This design was run with modified .lib files in place of the original ASAP7 PDK's. Gate delays, capacitances and power were changed (see the excerpt below), so these are not the results of the original ASAP7. The PDK's .lef, .gds and wire RC files are unchanged.

## src/rtl/div_pkg.sv

```systemverilog
// Shared definitions for the sequential divider: FSM state encoding and
// the width helper used to size the step counter.
package div_pkg;

  typedef enum logic [1:0] {
    S_IDLE   = 2'd0,
    S_DIVIDE = 2'd1,
    S_FIXUP  = 2'd2,
    S_DONE   = 2'd3
  } state_t;

  // Number of bits needed to count 0..value-1.
  function automatic int clog2(input int value);
    int result;
    result = 0;
    while ((1 << result) < value) begin
      result = result + 1;
    end
    return result;
  endfunction

endpackage

```

## src/rtl/div_step.sv

```systemverilog
// One restoring shift-subtract step: shifts the next dividend bit into the
// partial remainder and keeps the trial difference when it does not borrow.
module div_step #(
  parameter int WIDTH = 16
) (
  input  logic [WIDTH:0]   rem,
  input  logic             dvd_msb,
  input  logic [WIDTH-1:0] divisor,
  output logic [WIDTH:0]   next_rem,
  output logic             qbit
);

  logic [WIDTH:0] shifted;
  logic [WIDTH:0] trial;

  assign shifted = {rem[WIDTH-1:0], dvd_msb};
  assign trial   = shifted - {1'b0, divisor};

  // A set top bit in rem means the shifted value already exceeds any divisor,
  // so the step must succeed regardless of the truncated trial sign.
  assign qbit     = rem[WIDTH] | ~trial[WIDTH];
  assign next_rem = qbit ? trial : shifted;

endmodule

```

## src/rtl/seq_signed_divider16.sv

```systemverilog
// Multi-cycle truncating divider (quotient toward zero, remainder follows the
// dividend) with a start/busy/done handshake; one quotient bit per clock.
module seq_signed_divider16
  import div_pkg::*;
#(
  parameter int WIDTH  = 16,
  parameter bit SIGNED = 1'b1
) (
  input  logic             clk,
  input  logic             rst,
  input  logic             start,
  input  logic [WIDTH-1:0] A,
  input  logic [WIDTH-1:0] B,
  output logic             busy,
  output logic             done,
  output logic [WIDTH-1:0] Q,
  output logic [WIDTH-1:0] R,
  output logic             dz,
  output logic             ovf
);

  localparam int CW = clog2(WIDTH);
  localparam logic [WIDTH-1:0] MIN_NEG = {1'b1, {(WIDTH-1){1'b0}}};
  localparam logic [CW-1:0] LAST_STEP = CW'(WIDTH - 1);

  state_t           state_reg, state_next;
  logic [WIDTH-1:0] dvd_reg, dvd_next;
  logic [WIDTH:0]   rem_reg, rem_next;
  logic [WIDTH-1:0] div_reg, div_next;
  logic [CW-1:0]    cnt_reg, cnt_next;
  logic             sign_q_reg, sign_q_next;
  logic             sign_r_reg, sign_r_next;
  logic             ovf_cand_reg, ovf_cand_next;
  logic [WIDTH-1:0] q_reg, q_next;
  logic [WIDTH-1:0] r_reg, r_next;
  logic             dz_reg, dz_next;
  logic             ovf_reg, ovf_next;

  logic [WIDTH-1:0] a_mag;
  logic [WIDTH-1:0] b_mag;
  logic [WIDTH:0]   step_rem;
  logic             step_qbit;

  // The most negative value negates to itself, which is exactly its
  // unsigned magnitude, so no special case is needed here.
  assign a_mag = (SIGNED && A[WIDTH-1]) ? -A : A;
  assign b_mag = (SIGNED && B[WIDTH-1]) ? -B : B;

  div_step #(
    .WIDTH(WIDTH)
  ) u_step (
    .rem     (rem_reg),
    .dvd_msb (dvd_reg[WIDTH-1]),
    .divisor (div_reg),
    .next_rem(step_rem),
    .qbit    (step_qbit)
  );

  always_ff @(posedge clk) begin
    if (rst) begin
      state_reg    <= S_IDLE;
      dvd_reg      <= '0;
      rem_reg      <= '0;
      div_reg      <= '0;
      cnt_reg      <= '0;
      sign_q_reg   <= 1'b0;
      sign_r_reg   <= 1'b0;
      ovf_cand_reg <= 1'b0;
      q_reg        <= '0;
      r_reg        <= '0;
      dz_reg       <= 1'b0;
      ovf_reg      <= 1'b0;
    end else begin
      state_reg    <= state_next;
      dvd_reg      <= dvd_next;
      rem_reg      <= rem_next;
      div_reg      <= div_next;
      cnt_reg      <= cnt_next;
      sign_q_reg   <= sign_q_next;
      sign_r_reg   <= sign_r_next;
      ovf_cand_reg <= ovf_cand_next;
      q_reg        <= q_next;
      r_reg        <= r_next;
      dz_reg       <= dz_next;
      ovf_reg      <= ovf_next;
    end
  end

  always_comb begin
    state_next    = state_reg;
    dvd_next      = dvd_reg;
    rem_next      = rem_reg;
    div_next      = div_reg;
    cnt_next      = cnt_reg;
    sign_q_next   = sign_q_reg;
    sign_r_next   = sign_r_reg;
    ovf_cand_next = ovf_cand_reg;
    q_next        = q_reg;
    r_next        = r_reg;
    dz_next       = dz_reg;
    ovf_next      = ovf_reg;
    busy          = (state_reg != S_IDLE);
    done          = (state_reg == S_DONE);

    case (state_reg)
      S_IDLE: begin
        if (start) begin
          dz_next  = 1'b0;
          ovf_next = 1'b0;
          if (B == '0) begin
            // Divide-by-zero skips the loop and reports straight away.
            q_next     = '1;
            r_next     = A;
            dz_next    = 1'b1;
            state_next = S_DONE;
          end else begin
            dvd_next      = a_mag;
            div_next      = b_mag;
            rem_next      = '0;
            cnt_next      = '0;
            sign_q_next   = SIGNED && (A[WIDTH-1] ^ B[WIDTH-1]);
            sign_r_next   = SIGNED && A[WIDTH-1];
            ovf_cand_next = SIGNED && (A == MIN_NEG) && (B == '1);
            state_next    = S_DIVIDE;
          end
        end
      end

      S_DIVIDE: begin
        // Quotient bits shift in at the bottom as dividend bits leave the top.
        rem_next = step_rem;
        dvd_next = {dvd_reg[WIDTH-2:0], step_qbit};
        cnt_next = cnt_reg + CW'(1);
        if (cnt_reg == LAST_STEP) begin
          state_next = S_FIXUP;
        end
      end

      S_FIXUP: begin
        if (ovf_cand_reg) begin
          q_next   = MIN_NEG;
          r_next   = '0;
          ovf_next = 1'b1;
        end else begin
          q_next = sign_q_reg ? -dvd_reg : dvd_reg;
          r_next = sign_r_reg ? -rem_reg[WIDTH-1:0] : rem_reg[WIDTH-1:0];
        end
        state_next = S_DONE;
      end

      S_DONE: begin
        state_next = S_IDLE;
      end

      default: begin
        state_next = S_IDLE;
      end
    endcase
  end

  assign Q   = q_reg;
  assign R   = r_reg;
  assign dz  = dz_reg;
  assign ovf = ovf_reg;

endmodule

```

## config.mk

```make
export PLATFORM = asap7
export DESIGN_NAME = seq_signed_divider16
export DESIGN_NICKNAME = d
export VERILOG_FILES = /design/src/rtl/div_pkg.sv /design/src/rtl/div_step.sv /design/src/rtl/seq_signed_divider16.sv
export SDC_FILE = /design/constraint.sdc
export NUM_CORES = 1
export LEC_CHECK = 0
export ABC_AREA = 1
export BC_NLDM_LIB_FILES = /design/modified/asap7sc7p5t_AO_RVT_FF_nldm_211120.lib /design/modified/asap7sc7p5t_INVBUF_RVT_FF_nldm_220122.lib /design/modified/asap7sc7p5t_OA_RVT_FF_nldm_211120.lib /design/modified/asap7sc7p5t_SIMPLE_RVT_FF_nldm_211120.lib /design/modified/asap7sc7p5t_SEQ_RVT_FF_nldm_220123.lib
export BUFFER_PORTS_ARGS = -buffer_cell BUFx2_ASAP7_75t_R
export CORE_ASPECT_RATIO = 0.9
export CORE_MARGIN = 0.5
export CORE_UTILIZATION = 50
export CORNER = BC
export DETAILED_ROUTE_END_ITERATION = 7
export GPL_TIMING_DRIVEN = 1
export MAX_ROUTING_LAYER = M5
export PLACE_DENSITY = 0.71
export SLEW_MARGIN = 20
export SYNTH_ARGS = -nofsm -noshare
export SYNTH_HDL_FRONTEND = slang
export SYNTH_SLANG_ARGS = --single-unit
```

## constraint.sdc

```tcl
# times in ps, capacitances in fF
create_clock -name clk -period 463 [get_ports clk]
set_input_delay 69.45 -clock clk [delete_from_list [all_inputs] [get_ports clk]]
set_output_delay 69.45 -clock clk [all_outputs]
set_load 5 [all_outputs]
```

## asap7_excerpts/config.mk

```make
# Some lines of asap7/config.mk
# The design's config.mk overrides what is set with ?=.
export DONT_USE_CELLS          = *x1p*_ASAP7* *xp*_ASAP7*
export DONT_USE_CELLS          += SDF* ICG*
export PLACE_DENSITY ?= 0.60
export MIN_ROUTING_LAYER       ?= M2
export MIN_CLK_ROUTING_LAYER   ?= M4
export MAX_ROUTING_LAYER       ?= M7
```

## asap7_excerpts/tech.lef

```lef
# Some lines of asap7/lef/asap7_tech_1x_201209.lef
LAYER M1
  TYPE ROUTING ;
  DIRECTION VERTICAL ;
  PITCH 0.036 ;
  WIDTH 0.018 ;
END M1
LAYER M2
  TYPE ROUTING ;
  DIRECTION HORIZONTAL ;
  WIDTH 0.018 ;
  PITCH 0.045 0.036 ;
END M2
LAYER M3
  TYPE ROUTING ;
  DIRECTION VERTICAL ;
  PITCH 0.036 ;
  WIDTH 0.018 ;
END M3
LAYER M4
  TYPE ROUTING ;
  DIRECTION HORIZONTAL ;
  PITCH 0.048 ;
  WIDTH 0.024 ;
END M4
LAYER M5
  TYPE ROUTING ;
  DIRECTION VERTICAL ;
  PITCH 0.048 ;
  WIDTH 0.024 ;
END M5
LAYER M6
  TYPE ROUTING ;
  DIRECTION HORIZONTAL ;
  PITCH 0.064 ;
  WIDTH 0.032 ;
END M6
LAYER M7
  TYPE ROUTING ;
  DIRECTION VERTICAL ;
  PITCH 0.064 ;
  WIDTH 0.032 ;
  TYPE ROUTING ;
  DIRECTION VERTICAL ;
END M7
# Some lines of asap7/lef/asap7sc7p5t_28_R_1x_220121a.lef
SITE asap7sc7p5t
  CLASS CORE ;
  SIZE 0.054 BY 0.270 ;
END asap7sc7p5t
```

## asap7_excerpts/setRC.tcl

```tcl
# Some lines of asap7/setRC.tcl
# kohm/um and fF/um, for estimates until the routed wires are extracted.
set_layer_rc -layer M2 -resistance 4.62311E-02 -capacitance 1.84542E-01
set_layer_rc -layer M3 -resistance 3.63251E-02 -capacitance 1.53955E-01
set_layer_rc -layer M4 -resistance 2.03083E-02 -capacitance 1.89434E-01
set_layer_rc -layer M5 -resistance 1.93005E-02 -capacitance 1.71593E-01
set_layer_rc -layer M6 -resistance 1.18619E-02 -capacitance 1.76146E-01
set_layer_rc -layer M7 -resistance 1.25311E-02 -capacitance 1.47030E-01
set_wire_rc -signal -resistance 3.23151E-02 -capacitance 1.73323E-01
set_wire_rc -clock -resistance 5.13971E-02 -capacitance 1.44549E-01
```

## asap7_excerpts/modified/cells.lib

```liberty
/* modified .lib (not the original values) */
/* An excerpt, not the whole library; the values are the modified ones that the flow read. Cells:
   for some kinds of gate, the type with the most instances after synthesis of run 1. Some cells of
   the worst setup path after layout of run 1 are included. Delay tables are given for some arcs of
   that path, cut to the rows and columns near its slews and loads. Where several tables fit an
   arc's edges, the slowest sets its delay; tables that set no delay on this path are left out. The
   other tables are samples, cut to their first index points. All files have the units and
   conditions of the first. Everything else is left out. */
/* /design/modified/asap7sc7p5t_AO_RVT_FF_nldm_211120.lib (modified) */
library (asap7sc7p5t_AO_RVT_FF_nldm_211120) {
  delay_model : table_lookup;
  capacitive_load_unit (1,ff);
  leakage_power_unit : "1pW";
  time_unit : "1ps";
  voltage_unit : "1V";
  nom_voltage : 0.77;
  lu_table_template (delay_template_7x7_x1) {
    variable_1 : input_net_transition;
    variable_2 : total_output_net_capacitance;
  }
  power_lut_template (power_template_7x7_x1) {
    variable_1 : input_transition_time;
    variable_2 : total_output_net_capacitance;
  }
  cell (AOI21x1_ASAP7_75t_R) {
    area : 0.11664;
    leakage_power () {
      value : 111.494;
    }
    pin (Y) {
      direction : output;
      function : "(!A1 * !B) + (!A2 * !B)";
      max_capacitance : 23.04;
      timing () {
        related_pin : "A2";
        timing_sense : negative_unate;
        timing_type : combinational;
        cell_rise (delay_template_7x7_x1) {
          index_1 ("5, 10, 20, 40, 80, 160");
          index_2 ("0.72, 1.44, 2.88");
          values ( \
            "8.4093, 10.4761, 14.5844", \
            "9.74076, 11.8357, 15.9405", \
            "11.7488, 14.1693, 18.6068", \
            "14.6375, 17.5697, 22.7334", \
            "18.8726, 22.5839, 29.045", \
            "25.4239, 30.1248, 38.0911" \
          );
        }
      }
      internal_power () {
        related_pin : "B";
        when : "(!A1 * !A2)";
        rise_power (power_template_7x7_x1) {
          index_1 ("5, 10, 20");
          index_2 ("0.36, 0.72, 1.44");
          values ( \
            "0.230608, 0.234003, 0.237532", \
            "0.226727, 0.228611, 0.231934", \
            "0.229741, 0.230415, 0.231624" \
          );
        }
      }
    }
    pin (A1) {
      direction : input;
      capacitance : 1.04142;
      rise_capacitance : 1.02756;
      fall_capacitance : 1.04142;
    }
    pin (A2) {
      direction : input;
      capacitance : 0.915407;
      rise_capacitance : 0.914626;
      fall_capacitance : 0.915407;
    }
    pin (B) {
      direction : input;
      capacitance : 1.04296;
      rise_capacitance : 1.04296;
      fall_capacitance : 1.04087;
    }
  }
}
/* /design/modified/asap7sc7p5t_INVBUF_RVT_FF_nldm_220122.lib (modified) */
library (asap7sc7p5t_INVBUF_RVT_FF_nldm_211120) {
  lu_table_template (delay_template_7x7_x1) {
    variable_1 : input_net_transition;
    variable_2 : total_output_net_capacitance;
  }
  cell (BUFx2_ASAP7_75t_R) {
    area : 0.0729;
    leakage_power () {
      value : 109.593;
    }
    pin (Y) {
      direction : output;
      function : "A";
      max_capacitance : 92.16;
    }
    pin (A) {
      direction : input;
      capacitance : 0.709762;
      rise_capacitance : 0.709762;
      fall_capacitance : 0.709348;
    }
  }
  cell (BUFx3_ASAP7_75t_R) {
    area : 0.08748;
    pin (Y) {
      direction : output;
      function : "A";
      max_capacitance : 92.16;
      timing () {
        related_pin : "A";
        timing_sense : positive_unate;
        timing_type : combinational;
        cell_fall (delay_template_7x7_x1) {
          index_1 ("5, 10, 20");
          index_2 ("11.52, 23.04, 46.08");
          values ( \
            "21.9388, 31.2873, 49.721", \
            "23.5973, 32.9599, 51.4019", \
            "26.7887, 36.1437, 54.5663" \
          );
        }
      }
    }
    pin (A) {
      direction : input;
      capacitance : 0.853021;
      rise_capacitance : 0.85284;
      fall_capacitance : 0.853021;
    }
  }
  cell (INVx1_ASAP7_75t_R) {
    area : 0.04374;
    leakage_power () {
      value : 25.1145;
    }
    pin (Y) {
      direction : output;
      function : "!A";
      max_capacitance : 46.08;
      timing () {
        related_pin : "A";
        timing_sense : negative_unate;
        timing_type : combinational;
        cell_fall (delay_template_7x7_x1) {
          index_1 ("20, 40, 80");
          index_2 ("2.88, 5.76, 11.52");
          values ( \
            "22.6871, 33.5737, 54.4079", \
            "29.537, 43.0548, 64.6329", \
            "37.9532, 56.2905, 83.7953" \
          );
        }
      }
    }
    pin (A) {
      direction : input;
      capacitance : 0.820459;
      rise_capacitance : 0.820414;
      fall_capacitance : 0.820459;
    }
  }
}
/* /design/modified/asap7sc7p5t_OA_RVT_FF_nldm_211120.lib (modified) */
library (asap7sc7p5t_OA_RVT_FF_nldm_211120) {
  lu_table_template (delay_template_7x7_x1) {
    variable_1 : input_net_transition;
    variable_2 : total_output_net_capacitance;
  }
  cell (OAI21x1_ASAP7_75t_R) {
    area : 0.11664;
    leakage_power () {
      value : 105.311;
    }
    pin (Y) {
      direction : output;
      function : "(!A1 * !A2) + (!B)";
      max_capacitance : 46.08;
      timing () {
        related_pin : "A2";
        timing_sense : negative_unate;
        timing_type : combinational;
        cell_rise (delay_template_7x7_x1) {
          index_1 ("10, 20, 40");
          index_2 ("1.44, 2.88");
          values ( \
            "13.3769, 18.0145", \
            "15.9973, 21.011", \
            "19.9078, 25.7169" \
          );
        }
      }
    }
    pin (A1) {
      direction : input;
      capacitance : 1.36313;
      rise_capacitance : 1.36313;
      fall_capacitance : 1.34741;
    }
    pin (A2) {
      direction : input;
      capacitance : 1.18681;
      rise_capacitance : 1.18537;
      fall_capacitance : 1.18681;
    }
    pin (B) {
      direction : input;
      capacitance : 1.51678;
      rise_capacitance : 1.5161;
      fall_capacitance : 1.51678;
    }
  }
}
/* /design/modified/asap7sc7p5t_SIMPLE_RVT_FF_nldm_211120.lib (modified) */
library (asap7sc7p5t_SIMPLE_RVT_FF_nldm_250407) {
  lu_table_template (delay_template_7x7) {
    variable_1 : input_net_transition;
    variable_2 : total_output_net_capacitance;
  }
  power_lut_template (power_template_7x7) {
    variable_1 : input_transition_time;
    variable_2 : total_output_net_capacitance;
  }
  cell (AND3x1_ASAP7_75t_R) {
    area : 0.08748;
    cell_leakage_power : 81.2477;
    leakage_power () {
      value : 81.2477;
    }
    pin (Y) {
      direction : output;
      function : "(A * B * C)";
      max_capacitance : 46.08;
      timing () {
        related_pin : "A";
        timing_sense : positive_unate;
        timing_type : combinational;
        cell_rise (delay_template_7x7) {
          index_1 ("5, 10");
          index_2 ("0.72, 1.44");
          values ( \
            "16.9965, 19.7588", \
            "18.3515, 21.0985" \
          );
        }
      }
    }
    pin (A) {
      direction : input;
      capacitance : 0.646789;
      rise_capacitance : 0.645898;
      fall_capacitance : 0.646789;
    }
    pin (B) {
      direction : input;
      capacitance : 0.606323;
      rise_capacitance : 0.606323;
      fall_capacitance : 0.595263;
    }
    pin (C) {
      direction : input;
      capacitance : 0.638963;
      rise_capacitance : 0.638963;
      fall_capacitance : 0.627143;
    }
  }
  cell (FAx1_ASAP7_75t_R) {
    area : 0.20412;
    cell_leakage_power : 142.521;
    leakage_power () {
      value : 142.521;
    }
    pin (CON) {
      direction : output;
      function : "(!A * !B) + (!A * !CI) + (!B * !CI)";
      max_capacitance : 46.08;
      timing () {
        related_pin : "A";
        timing_sense : negative_unate;
        timing_type : combinational;
        when : "(B * !CI)";
        cell_rise (delay_template_7x7) {
          index_1 ("20, 40, 80");
          index_2 ("1.44, 2.88");
          values ( \
            "39.8732, 53.7059", \
            "47.8277, 62.5076", \
            "59.3932, 76.6421" \
          );
        }
      }
    }
    pin (SN) {
      direction : output;
      function : "(A * B * !CI) + (A * !B * CI) + (!A * B * CI) + (!A * !B * !CI)";
      max_capacitance : 46.08;
    }
    pin (A) {
      direction : input;
      capacitance : 1.87982;
      rise_capacitance : 1.87982;
      fall_capacitance : 1.87809;
    }
    pin (B) {
      direction : input;
      capacitance : 2.06262;
      rise_capacitance : 2.05961;
      fall_capacitance : 2.06262;
    }
    pin (CI) {
      direction : input;
      capacitance : 1.51919;
      rise_capacitance : 1.51712;
      fall_capacitance : 1.51919;
    }
  }
  cell (NAND2x1_ASAP7_75t_R) {
    area : 0.08748;
    cell_leakage_power : 115.376;
    leakage_power () {
      value : 115.376;
    }
    pin (Y) {
      direction : output;
      function : "(!A) + (!B)";
      max_capacitance : 46.08;
      timing () {
        related_pin : "A";
        timing_sense : negative_unate;
        timing_type : combinational;
        cell_rise (delay_template_7x7) {
          index_1 ("20, 40");
          index_2 ("0.72, 1.44, 2.88");
          values ( \
            "17.4579, 20.8611, 26.6449", \
            "23.4193, 27.7931, 35.3292" \
          );
        }
      }
    }
    pin (A) {
      direction : input;
      capacitance : 0.884764;
      rise_capacitance : 0.884764;
      fall_capacitance : 0.857154;
    }
    pin (B) {
      direction : input;
      capacitance : 0.886051;
      rise_capacitance : 0.884731;
      fall_capacitance : 0.886051;
    }
  }
  cell (NOR2x1_ASAP7_75t_R) {
    area : 0.08748;
    cell_leakage_power : 64.6808;
    leakage_power () {
      value : 64.6808;
    }
    pin (Y) {
      direction : output;
      function : "(!A * !B)";
      max_capacitance : 46.08;
      timing () {
        related_pin : "A";
        timing_sense : negative_unate;
        timing_type : combinational;
        cell_rise (delay_template_7x7) {
          index_1 ("5, 10, 20");
          index_2 ("0.72, 1.44, 2.88");
          values ( \
            "9.26698, 11.8471, 16.8934", \
            "10.9315, 13.594, 18.6655", \
            "13.076, 16.2504, 21.8857" \
          );
        }
      }
    }
    pin (A) {
      direction : input;
      capacitance : 1.11123;
      rise_capacitance : 1.07381;
      fall_capacitance : 1.11123;
    }
    pin (B) {
      direction : input;
      capacitance : 1.12627;
      rise_capacitance : 1.12627;
      fall_capacitance : 1.12427;
    }
  }
  cell (OR2x2_ASAP7_75t_R) {
    area : 0.08748;
    cell_leakage_power : 104.663;
    leakage_power () {
      value : 104.663;
    }
    pin (Y) {
      direction : output;
      function : "(A) + (B)";
      max_capacitance : 92.16;
      timing () {
        related_pin : "A";
        timing_sense : positive_unate;
        timing_type : combinational;
        cell_rise (delay_template_7x7) {
          index_1 ("80, 160, 320");
          index_2 ("1.44, 2.88");
          values ( \
            "33.9105, 36.8877", \
            "42.6692, 45.9068", \
            "54.0696, 57.7522" \
          );
        }
      }
    }
    pin (A) {
      direction : input;
      capacitance : 0.585601;
      rise_capacitance : 0.572741;
      fall_capacitance : 0.585601;
    }
    pin (B) {
      direction : input;
      capacitance : 0.583483;
      rise_capacitance : 0.583483;
      fall_capacitance : 0.5829;
    }
  }
  cell (XOR2x2_ASAP7_75t_R) {
    area : 0.16038;
    cell_leakage_power : 162.452;
    leakage_power () {
      value : 162.452;
    }
    pin (Y) {
      direction : output;
      function : "(A * !B) + (!A * B)";
      max_capacitance : 92.16;
      timing () {
        related_pin : "A";
        timing_sense : non_unate;
        timing_type : combinational;
        cell_rise (delay_template_7x7) {
          index_1 ("5, 10, 20");
          index_2 ("1.44, 2.88");
          values ( \
            "29.3386, 32.6221", \
            "31.2022, 34.491", \
            "34.4434, 37.7349" \
          );
        }
      }
      internal_power () {
        related_pin : "B";
        rise_power (power_template_7x7) {
          index_1 ("5, 10");
          index_2 ("1.44, 2.88");
          values ( \
            "1.07641, 1.08766", \
            "1.06622, 1.07974" \
          );
        }
      }
    }
    pin (A) {
      direction : input;
      capacitance : 1.15516;
      rise_capacitance : 1.06571;
      fall_capacitance : 1.15516;
    }
    pin (B) {
      direction : input;
      capacitance : 1.25482;
      rise_capacitance : 1.25482;
      fall_capacitance : 1.24723;
    }
  }
}
/* /design/modified/asap7sc7p5t_SEQ_RVT_FF_nldm_220123.lib (modified) */
library (asap7sc7p5t_SEQ_RVT_FF_nldm_220123) {
  lu_table_template (delay_template_7x7) {
    variable_1 : input_net_transition;
    variable_2 : total_output_net_capacitance;
  }
  power_lut_template (passive_power_template_7x1) {
    variable_1 : input_transition_time;
  }
  cell (DFFHQNx1_ASAP7_75t_R) {
    area : 0.2916;
    leakage_power () {
      value : 116.037;
    }
    pin (QN) {
      direction : output;
      function : "IQN";
      max_capacitance : 46.08;
      timing () {
        related_pin : "CLK";
        timing_sense : non_unate;
        timing_type : rising_edge;
        cell_rise (delay_template_7x7) {
          index_1 ("20, 40");
          index_2 ("2.88, 5.76, 11.52");
          values ( \
            "48.0708, 57.4625, 73.8982", \
            "51.8921, 61.2826, 77.7181" \
          );
        }
      }
    }
    pin (CLK) {
      direction : input;
      capacitance : 0.54811;
      rise_capacitance : 0.543321;
      fall_capacitance : 0.54811;
      internal_power () {
        when : "(!D * !QN)";
        fall_power (passive_power_template_7x1) {
          index_1 ("5, 10, 20");
          values ( \
            "0.518256, 0.514073, 0.510349" \
          );
        }
      }
    }
    pin (D) {
      direction : input;
      capacitance : 0.652417;
      rise_capacitance : 0.652417;
      fall_capacitance : 0.650219;
    }
    ff (IQN,IQNN) {
      clocked_on : "CLK";
      next_state : "!D";
    }
  }
}
```

The following results are with the modified .lib, not the original.
[The excerpt's cells in the synthesized netlist of run 1]
Instances and area
  AOI21x1: number 137, area of all instances 15.980 µm²
  INVx1: number 119, area of all instances 5.205 µm²
  DFFHQNx1: number 92, area of all instances 26.827 µm²
  NAND2x1: number 66, area of all instances 5.774 µm²
  OAI21x1: number 51, area of all instances 5.949 µm²
  XOR2x2: number 47, area of all instances 7.538 µm²
  NOR2x1: number 46, area of all instances 4.024 µm²
  AND3x1: number 39, area of all instances 3.412 µm²
  BUFx2: number 33, area of all instances 2.406 µm²
  BUFx3: number 5, area of all instances 0.437 µm²
  OR2x2: number 4, area of all instances 0.350 µm²
  FAx1: number 1, area of all instances 0.204 µm²
  other types (27): number 254, area of all instances 28.081 µm²
  all cells: number 894, area of all instances 106.186 µm²

[Slew, load and delay along the final worst setup path of run 1]
With extracted wires. A load is pins plus wire; the timer also models wire resistance, so a delay can differ from the table's value at that load.
Start of the path
  path type: register -> register
  clock arrival at the launching flip-flop: 52.7 ps
Arc by arc
  DFFHQNx1: arc CLK->QN, edges rise->rise, input wire delay 0.0 ps, input transition 22.4 ps, load capacitance 5.43 fF, arc delay 56.5 ps, arrival at the output 109.3 ps
  INVx1: arc A->Y, edges rise->fall, input wire delay 0.6 ps, input transition 42.7 ps, load capacitance 4.88 fF, arc delay 39.5 ps, arrival at the output 149.3 ps
  FAx1: arc A->CON, edges fall->rise, input wire delay 0.4 ps, input transition 54.1 ps, load capacitance 2.73 fF, arc delay 65.8 ps, arrival at the output 215.6 ps
  OR2x2: arc A->Y, edges rise->rise, input wire delay 0.1 ps, input transition 93.4 ps, load capacitance 1.68 fF, arc delay 35.8 ps, arrival at the output 251.5 ps
  AOI21x1: arc A2->Y, edges rise->fall, input wire delay 0.1 ps, input transition 12.7 ps, load capacitance 3.48 fF, arc delay 14.4 ps, arrival at the output 266.1 ps
  NAND2x1: arc A->Y, edges fall->rise, input wire delay 0.6 ps, input transition 25.5 ps, load capacitance 0.99 fF, arc delay 20.5 ps, arrival at the output 287.1 ps
  AOI21x1: arc A2->Y, edges rise->fall, input wire delay 0.1 ps, input transition 21.4 ps, load capacitance 1.25 fF, arc delay 10.8 ps, arrival at the output 297.9 ps
  OAI21x1: arc A2->Y, edges fall->rise, input wire delay 0.1 ps, input transition 15.3 ps, load capacitance 1.67 fF, arc delay 15.5 ps, arrival at the output 313.5 ps
  AOI21x1: arc A1->Y, edges rise->fall, input wire delay 0.1 ps, input transition 23.6 ps, load capacitance 1.83 fF, arc delay 14.6 ps, arrival at the output 328.3 ps
  BUFx3: arc A->Y, edges fall->fall, input wire delay 0.1 ps, input transition 18.0 ps, load capacitance 22.56 fF, arc delay 33.1 ps, arrival at the output 361.5 ps
  AOI21x1: arc A2->Y, edges fall->rise, input wire delay 4.5 ps, input transition 47.2 ps, load capacitance 1.63 fF, arc delay 19.1 ps, arrival at the output 385.2 ps
  OAI21x1: arc B->Y, edges rise->fall, input wire delay 0.1 ps, input transition 31.9 ps, load capacitance 1.02 fF, arc delay 15.2 ps, arrival at the output 400.5 ps
  AOI21x1: arc A2->Y, edges fall->rise, input wire delay 0.1 ps, input transition 17.9 ps, load capacitance 0.75 fF, arc delay 11.4 ps, arrival at the output 412.0 ps
At the end point
  arrival: 412.0 ps
  required time: 503.1 ps
  setup slack: 91.0 ps

The following results are with the modified .lib, not the original.
==> results of run 1 <==
-- how the worst max path moves through the flow --
stage	start	endpoint	slack, ps	cells after the start
after floorplan	rem_reg[0]	rem_reg[10]	122	12
after global placement	B[2]	R[13]	101	12
after detailed placement	B[2]	R[13]	97	12
after CTS	rem_reg[0]	rem_reg[12]	94	12
after global routing	rem_reg[0]	rem_reg[12]	73	12
final	rem_reg[0]	rem_reg[12]	91	12
-- kinds of logic after synthesis --
logic type	count (synthesis)	synth area share, %
adder cells (fa/ha/maj)	1	0.192
AO/OA/AOI/OAI	334	35.0
XOR/XNOR	61	9.23
AND/OR/NAND/NOR	231	21.1
flip-flops	92	25.3
buffers and inverters	175	9.24
-- per-layer routing --
metal  vias to the layer above  share of wire, %  global-route usage (%)
M1                        3047                 -                       -
M2                        4128                45                    28.3
M3                         362                45                    19.0
M4                          43               7.7                    2.14
M5                           0               1.7                    2.00
M6                           0                 0                       -
M7                           -                 0                       -
-- placed cells by master, fill, tap and decap left out, types with 9 or more instances in the layout --
| master | instances |
|---|---|
| NAND2x2 | 15 |
| XOR2x2 | 47 |
| XNOR2x2 | 13 |
| AOI211x1 | 11 |
| NAND2x1 | 66 |
| DFFHQNx1 | 92 |
| AO22x1 | 16 |
| AND3x1 | 39 |
| BUFx3 | 13 |
| OA21x2 | 36 |
| AND2x2 | 34 |
| AO21x1 | 79 |
| INVx1 | 119 |
| BUFx2 | 70 |
| NOR2x1 | 46 |
| BUFx4 | 9 |
| OAI21x1 | 51 |
| AOI21x1 | 137 |
| INVx2 | 9 |
-- power by group --
| group | internal (mW) | switching (mW) |
|---|---|---|
| Sequential | 0.275 | 0.0824 |
| Combinational | 0.454 | 0.704 |
| Clock | 0.0550 | 0.117 |
-- final cells by class --
class,instances,area share (%)
Clock buffer,10,1.02
Clock inverter,5,0.374
Inverter,130,5.20
Multi-Input combinational cell,627,61.4
Sequential cell,92,23.7
Tap cell,102,2.63
Timing Repair Buffer,84,5.64
-- metrics by stage --
| step | cell area (um^2) | hold slack [ps] | total power [mW] | util [%] |
|---|---|---|---|---|
| after floorplan | 106 | 39.8 | 1.43 | - |
| after global placement | 112 | 40.9 | 1.52 | 53.0 |
| after detailed placement | 112 | 41.7 | 1.52 | 53.0 |
| after CTS | 113 | 40.3 | 1.69 | 53.8 |
| after global routing | 113 | 40.8 | 1.76 | 53.8 |
| final | 113 | 41.7 | 1.69 | 53.8 |
-- worst max-delay path: cells and delay by family (launching register included) --
| kind | cells | cell delay, ps |
|---|---|---|
| compound gates | 7 | 101 |
| buf+inv | 2 | 73 |
| fa+ha+maj | 1 | 66 |
| flops | 1 | 57 |
| simple gates | 2 | 56 |
==> metrics.txt, run 1 <==
syn avg cell area=between 0.1 and 0.15 um^2; Post-synth ARST share=0%; Max stage delay on crit path=66 ps; HP Class=in2reg; post-synthesis instance total=between 800 and 900; max cap viols=0; hold path depth=4; Yosys top cell area share=25.3%; Post-Syn Area=106 um^2; maximum fanout along the worst path=18; r2r startpoint=rem_reg[0]; sequential cell area=about 27 um^2; fin crit period=372 ps; GPL Wtd Cong=0.617; total track usage=13.6%; Synth top cells by count=137 x AOI21x1, 119 x INVx1, 92 x DFFHQNx1; synth warn=1; DRT M2 WL=932 um; PnR worst setup slack=91.0 ps; area grow syn2layout=6.60%; type of origin of the critical path=register; hold path startpoint=A[10]; Setup CP Type=reg2reg; Worst Path Arrival=~410 ps; Routed M4 length=158 um; most frequent cell after synthesis=AOI21x1; first-pass GRT wire length=approximately 3300 um; maximum clock insertion buffer count=2; H-tree depth=3; Clock Root Buffer=BUFx4; Fillers=~1100; multi-input logic area=69.5 um^2; Resized cells post-CTS=0; most frequent CP cell=AOI21x1; Core Region=210 um^2; leading area contributor after synthesis=DFFHQNx1; antenna-violating nets left=0; Final TNS setup=0 ps; number of synthesized register bits=92; worst-skew pair later-pin latency=54 ps; Reg2Reg Depth=12; io pins=71; Synth area leaders=DFFHQNx1 25%, AOI21x1 15%, XOR2x2 7.1%; run status=completed; Final period util=roughly 80%; crit-path cells=INVx1 > FAx1 > OR2x2 > AOI21x1 > NAND2x1 > AOI21x1 > OAI21x1 > AOI21x1 > BUFx3 > AOI21x1 > OAI21x1 > AOI21x1; Crit-path slowest cell=FAx1; unrepaired setup endpoints after global routing=false; largest net degree at the start of global routing=83; WL M3=925 um; Die W=approximately 16 um; total CTS buffers=9; std cell rows=51; Hold EP=dvd_reg[10]; # DRC=0; reg-to-reg endpoint=rem_reg[12]; Post-Place Cells=1035; global route overflow=0; IO buf count=70; fmax=2.69 GHz; Worst VDD drop=~5200 uV; Place WS=97.3 ps; Detailed Route Iter0 Violations=150; Die Footprint=243 um^2; final hold violation count=0; Finish-stage setup viols=0; Die Height=14.8 um; hold buffers post-CTS=0; vias in the first global route=roughly 6900; flop2flop setup slack=91 ps; drt wl/cell=1.95 um; Final Non-Filler Cells=1050; register area share after synthesis=25.3%; post-DP HPWL=~1600 um; Syn Nets=930; Top FF cell, synth=DFFHQNx1; CTS tree=built; starting density of the core=50.5%; max FFs per register=17; count of cell types in the netlist=39; Via density=between 7 and 8; Worst-Margin Slew=172 ps; vias after detailed routing=7580; 1st-pass router iterations=4; Final Max Slew Viols=0; Reg clk slew, reported paths=around 24 ps; Worst Path Required=503 ps; # nets final=980; ratio of cells with drive above 1 in the final layout=28.6%; Max transition margin=a little under half; setup bufs post-CTS=0; Pwr Density=14900 nW/um^2; final WL=2050 um; ant diodes=0; Lkg Pwr=84.0 nW; CTS Sinks=92; Clock Skews=4.52 ps; crit end category=register
(Power assumes the default switching activity.)
==> inputs of run 2 (changes only) <==
ABC_AREA = 0   (was 1)
PLACE_DENSITY = 0.74   (was 0.71)
clock period = 335 ps   (was 463 ps; I/O delays follow)
The following results are with the modified .lib, not the original.
==> run 2 against run 1 <==
  * The flow now finishes with violations (setup timing)
  * Worst hold slack got worse by 21 ps
  * Utilization up 3.4 points
  * Count of clock-buffer cells in the layout is 1 higher
  * Non-clock buffer count increased by 48
  * Synthesized area shrank 10%
  * Flip-flop and latch count stayed put
  * Sequential power is 5% higher
  * Highest routed layer unchanged
  * Register-to-register slack got worse by 160 ps
  * Sequential share of layout area up 1.4 points
  * Combinational power shrank 55%
  * Global-route usage grew 0.79 points
==> metrics.txt, run 2 <==
fmax=2.49 GHz; hold path depth=3; Fillers=950; max cap viols=0; syn avg cell area=0.125 um^2; r2r startpoint=div_reg[0]; post-synthesis instance total=763; Top FF cell, synth=DFFHQNx1; number of synthesized register bits=92; Synth area leaders=DFFHQNx1 28%, XNOR2x2 9.6%, NAND2x1 5.0%; ant diodes=0; Finish-stage setup viols=18; run status=finished, violations left; Worst-Margin Slew=159 ps; IO buf count=70; register area share after synthesis=approximately 28%; ratio of cells with drive above 1 in the final layout=about 44%; Final period util=120%; maximum clock insertion buffer count=2; Via density=between 7 and 8; Crit-path slowest cell=DFFHQNx1; std cell rows=48; vias after detailed routing=7327; crit end category=register; Synth top cells by count=99 x INVx1, 92 x DFFHQNx1, 57 x XNOR2x2; Yosys top cell area share=28.2%; Detailed Route Iter0 Violations=190; Worst VDD drop=3420 uV; total CTS buffers=9; Final Max Slew Viols=0; antenna-violating nets left=0; Syn Nets=~800; Clock Root Buffer=BUFx4; final hold violation count=0; Reg clk slew, reported paths=24 ps; # DRC=0; failing checks=setup timing; Post-Syn Area=95.1 um^2; CTS tree=built; Setup CP Type=reg2reg; Final TNS setup=-1110 ps; Worst Path Arrival=446 ps; final WL=2000 um; Max transition margin=50.3%; starting density of the core=about half; Hold EP=state_reg[0]; maximum fanout along the worst path=11; commonest non-fill, non-tap cell in the layout=INVx1; most frequent cell after synthesis=INVx1; type of origin of the critical path=register; Die W=15.5 um; fin crit period=around 400 ps; Die Footprint=219 um^2; post-DP HPWL=1500 um; Reg2Reg Depth=13; Lkg Pwr=83.3 nW; Clock Skews=~5.3 ps; # nets final=approximately 880; synth warn=1; Die Height=14.1 um; H-tree depth=3; flop2flop setup slack=-67 ps; io pins=71; worst-skew pair later-pin latency=55 ps; max FFs per register=17; 1st-pass router iterations=4; CTS Sinks=92; PnR worst setup slack=-66.5 ps; first-pass GRT wire length=roughly 3200 um; Post-synth ARST share=0%; reg-to-reg endpoint=rem_reg[10]; crit-path cells=INVx2 > NAND2x2 > FAx1 > INVx1 > MAJx2 > AO221x1 > AO21x1 > AO211x2 > AOI211x1 > OR3x2 > BUFx4f > OAI21x1 > AO32x1; HP Class=in2reg; count of cell types in the netlist=42; global route overflow=0; Max stage delay on crit path=between 40 and 50 ps; Post-Place Cells=928; Worst Path Required=approximately 380 ps; Final Non-Filler Cells=949; total track usage=14.4%; vias in the first global route=6742; unrepaired setup endpoints after global routing=true; Core Region=188 um^2; Pwr Density=11200 nW/um^2; hold path startpoint=start; most frequent cells in the layout=95 x INVx1, 90 x DFFHQNx1, 71 x BUFx2, 57 x XNOR2x2; leading area contributor after synthesis=DFFHQNx1; area grow syn2layout=12.7%; drt wl/cell=2.10 um; largest net degree at the start of global routing=49; GPL Wtd Cong=0.639
run 2: cell types whose count changed after synthesis, moves of 15 or more:
cell | before | now
AOI21x1 | 137 | 9
XNOR2x2 | 13 | 57
OR3x1 | 2 | 37
XOR2x2 | 47 | 14
AO221x1 | 1 | 30
OA211x2 | 1 | 30
AO21x1 | 79 | 52
OAI21x1 | 51 | 26
INVx1 | 119 | 99
NOR2x1 | 46 | 28
AO32x1 | 0 | 17
OA222x2 | 0 | 15
run 2: what timing repair did:
item / CTS / global route
resized for setup: 4 / 1
hold buffers: 0 / 0
cloned: 1 / 1
setup buffers: 1 / 2
setup endpoints to repair: 18 / 18
pin swaps: 2 / 5
run 2: worst max-delay path by stage:
stage | from | endpoint | slack [ps] | depth (start not counted)
6_report | div_reg[0] | rem_reg[10] | -67 | 13
5_1_grt | div_reg[0] | rem_reg[15] | -79 | 13
4_1_cts | div_reg[0] | dvd_reg[0] | -61 | 13
3_5_place_dp | div_reg[0] | rem_reg[2] | -67 | 13
3_3_place_gp | div_reg[0] | rem_reg[2] | -62 | 13
2_1_floorplan | div_reg[0] | rem_reg[13] | -71 | 14
run 2: stage by stage:
stage / utilization [%] / hold WS [ps] / setup slack [ps] / total power, mW / area [um^2]
after CTS: 57.0 / 17.2 / -60.6 / 1.19 / 107
after detailed placement: 55.7 / 43.5 / -67.3 / 0.897 / 104
after global placement: 55.7 / 42.7 / -62.1 / 0.889 / 104
final: 57.1 / 20.9 / -66.5 / 1.20 / 107
after global routing: 57.1 / 18.1 / -78.8 / 1.23 / 107
after floorplan: - / 41.4 / -70.7 / 0.815 / 96.5
run 2: report_power, final:
group          switching (mW)  internal (mW)
logic                   0.284          0.240
registers              0.0451          0.330
clock network           0.173          0.123
total                   0.503          0.692
run 2: cells by family (layout without fill, tap and decap cells):
family                     after synthesis  count (layout)  synth area share (%)
AOI/OAI and AO/OA                      218             218                  27.9
xor gates and xnor gates                71              71                  12.0
adders and majority gates               10              10                  1.46
buffers and inverters                  158             248                  9.89
DFF                                     92              92                  28.2
and+or+nand+nor                        214             214                  20.6
run 2: layer usage:
metal  global-route usage, %  share of wire, %  up-vias  wire [um]
M7                         -                 0        -          0
M6                         -                 0        0          0
M5                      3.05               2.7        0         54
M4                      2.54               9.6       60        191
M3                      22.4                49      448        979
M2                      25.9                39     3983        769
M1                         -                 -     2836          -
run 2: area by class of cell:
class | count | area [um^2] | area share (%)
clock buffers | 11 | 1.79 | 1.67
well taps | 96 | 2.80 | 2.61
repair buffers | 132 | 11.0 | 10.3
multi-input cells | 513 | 59.8 | 55.8
flip-flops and latches | 92 | 26.9 | 25.1
clock inverters | 5 | 0.408 | 0.381
inverters | 100 | 4.48 | 4.18
run 2: critical path, delay by kind of cell (launching register included):
kind                       cells  cell delay [ps]
AOI/OAI and AO/OA              6              129
adders and majority gates      2               77
buffers and inverters          3               69
and+or+nand+nor                2               62
DFF                            1               48
